==> config.mk <==
export PLATFORM = ihp-sg13g2
export DESIGN_NAME = decrypter
export DESIGN_NICKNAME = d
export VERILOG_FILES = /design/src/rtl/crypt_pkg.sv /design/src/rtl/decrypt_recover.sv /design/src/rtl/decrypter.sv
export SDC_FILE = /design/constraint.sdc
export NUM_CORES = 1
export LEC_CHECK = 0
export BUFFER_PORTS_ARGS = -buffer_cell sg13g2_buf_2
export CAP_MARGIN = 10
export CORE_MARGIN = 25
export CORE_UTILIZATION = 65
export DETAILED_ROUTE_END_ITERATION = 12
export PLACE_DENSITY = 0.85
export SKIP_LAST_GASP = 1
export SYNTH_ARGS = -nofsm -noshare
export SYNTH_HDL_FRONTEND = slang
export SYNTH_SLANG_ARGS = --single-unit
==> constraint.sdc <==
create_clock -name Clk -period 6.16 [get_ports Clk]
set_input_delay 0 -clock Clk [delete_from_list [all_inputs] [get_ports Clk]]
set_output_delay 0 -clock Clk [all_outputs]
set_load 0.05 [all_outputs]
==> src/rtl/crypt_pkg.sv <==
// Shared definitions for the encrypted-word format: field positions, cipher
// selects and the key/rotation helpers used by both encrypt and decrypt paths.
package crypt_pkg;

    localparam int WORD_W  = 78;
    localparam int K6_HI   = 77;
    localparam int K6_LO   = 72;
    localparam int K11_HI  = 71;
    localparam int K11_LO  = 61;
    localparam int PAR_BIT = 60;
    localparam int DATA_HI = 59;
    localparam int DATA_LO = 0;

    typedef enum logic [1:0] {
        SEL_XOR = 2'd0,
        SEL_ROT = 2'd1,
        SEL_ADD = 2'd2,
        SEL_REV = 2'd3
    } sel_e;

    typedef enum logic [1:0] {
        ST_IDLE = 2'd0,
        ST_RUN  = 2'd1,
        ST_DONE = 2'd2
    } state_e;

    function automatic logic [59:0] keystream(input logic [4:0] k6_lo, input logic [10:0] k11);
        return {k11, k11, k11, k11, k11, k6_lo};
    endfunction

    function automatic logic [59:0] bitrev60(input logic [59:0] v);
        logic [59:0] r;
        for (int i = 0; i < 60; i++) begin
            r[i] = v[59-i];
        end
        return r;
    endfunction

    // k6 spans 0..63, but only 0..59 is a meaningful rotation of a 60-bit ring
    function automatic logic [5:0] rot_amount(input logic [5:0] k6);
        return (k6 >= 6'd60) ? (k6 - 6'd60) : k6;
    endfunction

endpackage

==> src/rtl/decrypt_recover.sv <==
// Combinational plaintext recovery from an already-unrotated cipher word,
// keystream and cipher select; also reports the plaintext parity.
module decrypt_recover
    import crypt_pkg::*;
(
    input  logic [59:0] i_cipher,
    input  logic [59:0] i_key,
    input  sel_e        i_sel,
    output logic [59:0] o_plain,
    output logic        o_parity
);

    logic [59:0] w_xor;

    assign w_xor = i_cipher ^ i_key;

    always_comb begin
        o_plain = w_xor;
        case (i_sel)
            SEL_XOR: o_plain = w_xor;
            SEL_ROT: o_plain = w_xor;
            SEL_ADD: o_plain = i_cipher - i_key;
            SEL_REV: o_plain = bitrev60(w_xor);
            default: o_plain = w_xor;
        endcase
    end

    assign o_parity = ^o_plain;

endmodule

==> src/rtl/decrypter.sv <==
// Receive-side decrypter: accepts a 78-bit encrypted word, undoes the rotation
// one bit per cycle when needed, and holds the plaintext until consumed.
module decrypter
    import crypt_pkg::*;
#(
    parameter int DATA_W       = 60,
    parameter bit CHECK_PARITY = 1'b1
) (
    input  logic              Clk,
    input  logic              Rst,
    input  logic              in_valid,
    output logic              in_ready,
    input  logic [WORD_W-1:0] data_encrypted,
    output logic              out_valid,
    input  logic              out_ready,
    output logic [DATA_W-1:0] data_decrypted,
    output logic              parity_error
);

    if (DATA_W != 60) begin : g_bad_width
        $error("decrypter: only DATA_W=60 is supported");
    end

    state_e      r_state;
    state_e      w_state_nxt;
    logic [59:0] r_c;
    logic [5:0]  r_k6;
    logic [10:0] r_k11;
    logic        r_par;
    logic [5:0]  r_cnt;
    logic [59:0] r_data;
    logic        r_perr;

    sel_e        w_sel;
    logic [5:0]  w_r;
    logic [59:0] w_key;
    logic        w_rot_more;
    logic        w_load;
    logic        w_step;
    logic        w_capture;
    logic [59:0] w_plain;
    logic        w_plain_par;

    assign w_sel      = sel_e'(r_k6[1:0]);
    assign w_r        = rot_amount(r_k6);
    assign w_key      = keystream(r_k6[4:0], r_k11);
    assign w_rot_more = (w_sel == SEL_ROT) && (r_cnt != w_r);

    always_ff @(posedge Clk or posedge Rst) begin
        if (Rst) r_state <= ST_IDLE;
        else     r_state <= w_state_nxt;
    end

    always_comb begin
        w_state_nxt = r_state;
        case (r_state)
            ST_IDLE: if (in_valid)    w_state_nxt = ST_RUN;
            ST_RUN:  if (!w_rot_more) w_state_nxt = ST_DONE;
            ST_DONE: if (out_ready)   w_state_nxt = ST_IDLE;
            default:                  w_state_nxt = ST_IDLE;
        endcase
    end

    always_comb begin
        in_ready  = (r_state == ST_IDLE);
        out_valid = (r_state == ST_DONE);
        w_load    = (r_state == ST_IDLE) && in_valid;
        w_step    = (r_state == ST_RUN) && w_rot_more;
        w_capture = (r_state == ST_RUN) && !w_rot_more;
    end

    decrypt_recover u_recover (
        .i_cipher (r_c),
        .i_key    (w_key),
        .i_sel    (w_sel),
        .o_plain  (w_plain),
        .o_parity (w_plain_par)
    );

    always_ff @(posedge Clk or posedge Rst) begin
        if (Rst) begin
            r_c    <= '0;
            r_k6   <= '0;
            r_k11  <= '0;
            r_par  <= 1'b0;
            r_cnt  <= '0;
            r_data <= '0;
            r_perr <= 1'b0;
        end else begin
            if (w_load) begin
                r_c   <= data_encrypted[DATA_HI:DATA_LO];
                r_k6  <= data_encrypted[K6_HI:K6_LO];
                r_k11 <= data_encrypted[K11_HI:K11_LO];
                r_par <= data_encrypted[PAR_BIT];
                r_cnt <= '0;
            end
            // right-rotate one position per cycle to undo the sender's left rotate
            if (w_step) begin
                r_c   <= {r_c[0], r_c[59:1]};
                r_cnt <= r_cnt + 6'd1;
            end
            if (w_capture) begin
                r_data <= w_plain;
                r_perr <= CHECK_PARITY ? (w_plain_par != r_par) : 1'b0;
            end
        end
    end

    assign data_decrypted = r_data;
    assign parity_error   = r_perr;

endmodule

==> results.cfg, run 1 <==
[run_status]
status = finished, violations left
violations = fanout limit

[floorplanning]
boundaryPins = 145
dieWidth_um = 224
taps = 0
rows = 45
start_util = 0.669
dieArea_mm2 = 0.0504
core_area_mm2 = 0.0296
die-height_um = 224

[cells_and_area]
finalNetCount = 1785
fill_cells = 1152
final_cells = 1714
antenna_cells = 0
final_common_cell = o21ai_1
final_layout_size_suffix_gt1_frac = 0.122
area_delta_synth_final_pct = 20.7
utilization = 0.808
layout_common_cells = o21ai_1, dfrbpq_1, buf_2

[timing]
fin_crit_sh = 0.795
max_freq_mhz = 204
relSlewSlack = 0.823
finalSetupViolCount = 0
drv_fanout = 1
slew_viol_final = 0
hold_viol_final = 0
worst_pin_slew_ns = 0.444
fin_skew_ns = 0.0123
holdWs_ns = 0.0889
grt_setup_unrepaired = false
setup_tns_ns = 0
finalWorstPathRequiredPeriod_ns = 4.89

[detailed_routing]
drt_iter0_drc = 1319
postRouteAntennaNets = 0
drc = 0
wl_metal2_um = 25000
dr.pass1.iters = 5
viasPerCell = 7.03
num_vias = 12057
dr_wl_metal4_um = 5180
wire_per_inst_um = 33.0
routed_wl_um = 56600
wl_metal3_um = 25900

[setup_path]
cp_common_cell = xnor2_1
reg2reg_depth = 29
end_kind = flip-flop
cp_data_arrival_time_ns = 5.13
slowest_stage = a221oi_1
crit_type = reg2reg
critPathLaunchType = flip-flop
critPathMaxStageDelay_ns = 0.29
crit_fanout = 8
crit_required_ns = 6.39

[synthesis]
yosys_register_bits = 147
yosys_warnings = 1
synthFlopType = dfrbpq_1
ys_seq_area_frac = 0.364
syn-num-nets = 1503
post_synth.cell_area_avg_um2 = 13.9
synth_cell_types = 39
syn_inst = 1421
syn_area_mm2 = 0.0198

[clock_network]
postCtsSetupBuffers = 0
numCtsBuffers = 49
ctsHtreeMaxLevel = 5
clk_pin_slew_ns = 0.03
clk_latency_ns = 0.38
cts_root_buf = buf_8
clkSinkCount = 147
cts_buffer_depth = 3
cts_tree = built

[run]
max_cap_viol_count = 0

[global_routing]
grt.total_usage = 0.145
grt_pass1_wl_um = 84600
grt.overflow.total = 0
grt_pass1_vias = 11481
grt_start_max_net_pins = 17
antenna_found_initial = 0

[worst_hold_path]
hold_depth = 4
hold_class = in2reg

[placed_design]
dp.cells = 1572
dpl.hpwl_um = 40500
io_buffers = 144
routabilityCongestion = 0.555
path summary, 6_finish.rpt:
| path | start | endpoint | slack (ns) |
|---|---|---|---|
| max | r_k11[9] | parity_error | 1.27 |
| min | in_valid | r_cnt[0] | 0.09 |
| max reg2reg | r_k11[9] | parity_error | 1.27 |
| min reg2reg | data_decrypted[26] | data_decrypted[26] | 0.29 |
| max in group asynchronous | Rst | data_decrypted[32] | 4.63 |
| min in group asynchronous | Rst | r_k11[8] | 0.33 |
registers in the layout, summed over array words and instances (netlist names):
name,cells
r_cnt,6
r_c,60
r_state,2
parity_error,1
r_k6,6
data_decrypted,60
r_k11,11
r_par,1
routing by layer:
layer	track usage	share of wire	up-vias
Metal2	0.346	0.44	5567
Metal1	-	-	5595
Metal3	0.238	0.46	848
Metal4	0.00531	0.092	47
Metal5	0.000545	0.0090	-
cell families after synthesis:
family,count (synthesis),synth area share
and+or+nand+nor,458,0.197
AOI/OAI and AO/OA,424,0.217
DFF,147,0.364
buffers and inverters,210,0.0758
muxes,67,0.0615
xor gates and xnor gates,115,0.0844
synthesized netlist by cell type, types with 24 or more instances:
cell	number	area (um^2)
buf_1	88	639
nand2_1	129	936
nor3_1	24	218
a21oi_1	86	780
a221oi_1	35	508
xor2_1	30	435
mux2_1	67	1220
nor2_1	108	784
nor2b_1	40	363
nand2b_1	40	363
inv_1	93	506
nand3_1	39	354
o21ai_1	192	1740
xnor2_1	85	1230
a21o_1	24	305
dfrbpq_1	147	7200
a22oi_1	85	922
critical path: cells and delay by family, from the launching register on:
kind,cells,cell delay (ns)
AO/OA/AOI/OAI,11,1.81
AND/OR/NAND/NOR,2,0.31
buffers and inverters,2,0.42
XOR/XNOR,14,1.96
flip-flops,1,0.27
per-stage QoR:
step,instance area (um^2),setup WS (ns)
2_1_floorplan,19800,2.46
3_3_place_gp,21000,1.67
3_5_place_dp,21000,1.55
4_1_cts,23900,1.54
5_1_grt,23900,1.08
6_report,23900,1.27
final cells by class:
class | instances | area (um^2) | share of cell area
clock buffers | 49 | 1500 | 0.0630
flip-flops and latches | 147 | 7200 | 0.302
clock inverters | 13 | 70.8 | 0.00296
repair buffers | 346 | 3500 | 0.147
inverters | 95 | 521 | 0.0218
multi-input cells | 1064 | 11100 | 0.464
repair_timing:
action                    in CTS  in global routing
hold buffers                  80                  0
hold endpoints to repair      80                  0
resized for setup              0                  0
Power of run 1 is not shown: default switching activity piles up to over one toggle a cycle in this logic, so the estimate is an artifact.
==> inputs of run 2 (changes only) <==
--- a/config.mk
+++ b/config.mk
@@ -5,12 +5,13 @@
 export SDC_FILE = /design/constraint.sdc
 export NUM_CORES = 1
 export LEC_CHECK = 0
+export ABC_AREA = 1
 export BUFFER_PORTS_ARGS = -buffer_cell sg13g2_buf_2
 export CAP_MARGIN = 10
 export CORE_MARGIN = 25
-export CORE_UTILIZATION = 65
+export CORE_UTILIZATION = 60
 export DETAILED_ROUTE_END_ITERATION = 12
-export PLACE_DENSITY = 0.85
+export PLACE_DENSITY = 0.79
 export SKIP_LAST_GASP = 1
 export SYNTH_ARGS = -nofsm -noshare
 export SYNTH_HDL_FRONTEND = slang
==> constraint.sdc (replaced) <==
create_clock -name Clk -period 4.8 [get_ports Clk]
set_input_delay 0 -clock Clk [delete_from_list [all_inputs] [get_ports Clk]]
set_output_delay 0 -clock Clk [all_outputs]
set_load 0.05 [all_outputs]
==> run 2 against run 1 <==
Effect of this change:
- the run still ends with fanout limit unresolved
- via count is 6.6% lower
- non-clock buffer count is 29 lower
- synthesized cell count is 3.3% higher
- maximum frequency is 34% higher
- core utilization is 4.9 points lower
- global-route usage is 1.8 points lower
- clock skew is 0.0013 ns higher
- setup slack worse by 0.11 ns
- hold slack worse by 0.073 ns
- sequential cell count stayed put
- wire length is 11% lower
- critical path depth is 4 lower
==> results.cfg, run 2 <==
[detailed_routing]
postRouteAntennaNets = 0
viasPerCell = 6.32
num_vias = 11266
wl_metal2_um = 22300
drc = 0
wl_metal3_um = 24800
routed_wl_um = 50400
dr.pass1.iters = 5
wire_per_inst_um = 28.2
drt_iter0_drc = 816
dr_wl_metal4_um = 3210

[synthesis]
ys_seq_area_frac = 0.376
post-synth-top-count-cell = nor2_1
post_synth.cell_area_avg_um2 = 13.0
syn_inst = 1468
syn-num-nets = 1550
synth_cell_types = 30
yosys-top-cells-area = dfrbpq_1, nor2_1, a22oi_1
synth.largest_area_cell = dfrbpq_1
yosys_register_bits = 147
synthTopCellsByCount = nor2_1, inv_1, dfrbpq_1
synth_top_area_share = 0.376
yosys_warnings = 1
syn_area_mm2 = 0.0191
synthFlopType = dfrbpq_1

[clock_network]
cts_resized = 0
clk_latency_ns = 0.38
clk_pin_slew_ns = 0.03
ctsHtreeMaxLevel = 5
postCtsSetupBuffers = 0
cts_tree = built
cts_root_buf = buf_8
cts_buffer_depth = 3
numCtsBuffers = 49
clkSinkCount = 147

[floorplanning]
rows = 46
start_util = 0.618
core_area_mm2 = 0.0310
boundaryPins = 145
dieArea_mm2 = 0.0523
taps = 0
dieWidth_um = 229
die-height_um = 229

[setup_path]
crit_fanout = 8
end_kind = flip-flop
r2r-end = parity_error
cp_data_arrival_time_ns = 3.89
crit_required_ns = 5.05
reg2reg_depth = 25
ff2ff_setup_slack_ns = 1.16
critPathLaunchType = flip-flop
crit_type = reg2reg
r2r-start = r_k6[1]

[worst_hold_path]
hp-start = in_valid
hold_class = in2reg
hold_depth = 4
whs_endpoint = r_k6[0]

[cells_and_area]
area_delta_synth_final_pct = 22.7
final_common_cell = nor2_1
ff_latch_area_mm2 = 0.00720
final_layout_size_suffix_gt1_frac = 0.160
final_cells = 1784
finalNetCount = 1855
fill_cells = 1341
antenna_cells = 0
layout_common_cells = nor2_1, inv_1, dfrbpq_1
multi_input_area_mm2 = 0.0102

[placed_design]
io_buffers = 144
place_ws_ns = 1.34
dpl.hpwl_um = 38700
routabilityCongestion = 0.539
dp.cells = 1640

[timing]
setup_tns_ns = 0
worst_slack_ns = 1.16
drv_fanout = 1
fin_skew_ns = 0.0136
hold_viol_final = 0
finalWorstPathRequiredPeriod_ns = 3.64
worst_pin_slew_ns = 0.319
max_freq_mhz = 274
relSlewSlack = 0.873
slew_viol_final = 0
grt_setup_unrepaired = false
fin_crit_sh = 0.759
finalSetupViolCount = 0

[global_routing]
grt_start_max_net_pins = 17
grt_pass1_vias = 11261
grt.overflow.total = 0
grt_pass1_wl_um = 75600
antenna_found_initial = 0
grt.total_usage = 0.126

[run]
max_cap_viol_count = 0

[run_status]
violations = fanout limit
status = finished, violations left
-- run 2: cell count changes after synthesis, sizes merged, moves of 17 or more --
cell	change
nor2	+130
inv	+113
o21ai	-76
nand2	+71
buf	-52
a21oi	+38
nor2b	-31
a221oi	-29
a22oi	+28
nand2b	-27
a21o	-24
nor3	-23
nand3	+17
-- run 2: how the worst max path moves through the flow --
stage               cells past startpoint      endpoint  startpoint  slack, ns
finish                                 25  parity_error     r_k6[1]       1.16
global placement                       45  parity_error     r_k6[1]       1.42
CTS                                    25  parity_error     r_k6[1]       1.27
global route                           49  parity_error     r_k6[1]       0.83
detailed placement                     25  parity_error     r_k6[1]       1.34
floorplan                              45  parity_error     r_k6[1]       1.84
-- run 2: repair_timing --
| item | in CTS | in global routing |
|---|---|---|
| hold buffers | 82 | 0 |
| hold endpoints to repair | 83 | 0 |
| endpoints found under the setup margin | 0 | 0 |
-- run 2: area by class of cell --
cell class / count / share of cell area
Clock buffer: 49 / 0.0640
Clock inverter: 13 / 0.00301
Inverter: 208 / 0.0496
Multi-Input combinational cell: 1050 / 0.436
Sequential cell: 147 / 0.306
Timing Repair Buffer: 317 / 0.141
-- run 2: per-stage QoR --
step	area (um^2)	util	hold slack, ns
detailed placement	20600	0.665	0.183
floorplan	19100	-	0.114
global route	23500	0.759	0.0284
global placement	20600	0.665	0.183
CTS	23500	0.759	0.000475
finish	23500	0.759	0.0155
-- run 2: cell families after synthesis --
kind of cell | synth area share
multiplexers | 0.0493
XOR/XNOR | 0.0660
AO/OA/AOI/OAI | 0.183
flip-flops | 0.376
AND/OR/NAND/NOR | 0.237
buffers and inverters | 0.0885
-- run 2: critical path, stage by stage (launching register included) --
cell      delay (ns)
dfrbpq_1        0.38
nand2_1         0.27
inv_1           0.08
buf_1           0.17
buf_1           0.16
buf_1           0.19
buf_1           0.20
buf_1           0.20
buf_1           0.19
buf_1           0.19
a22oi_1         0.09
o21ai_1         0.10
xnor2_1         0.15
xnor2_1         0.12
xor2_1          0.23
xnor2_1         0.17
nand2b_2        0.12
nand2_1         0.07
nand2b_1        0.10
nand2_1         0.05
inv_1           0.04
nand2_1         0.05
nand2_1         0.06
nand2_1         0.04
nand3_1         0.07
nand2_1         0.05
-- run 2: metal layers --
layer | up-vias | share of wire | track usage
Metal5 | - | 0.0021 | 0
Metal4 | 13 | 0.064 | 0.00700
Metal3 | 455 | 0.49 | 0.221
Metal2 | 5245 | 0.44 | 0.284
Metal1 | 5553 | - | -
Power of run 2 is left out for the same reason.
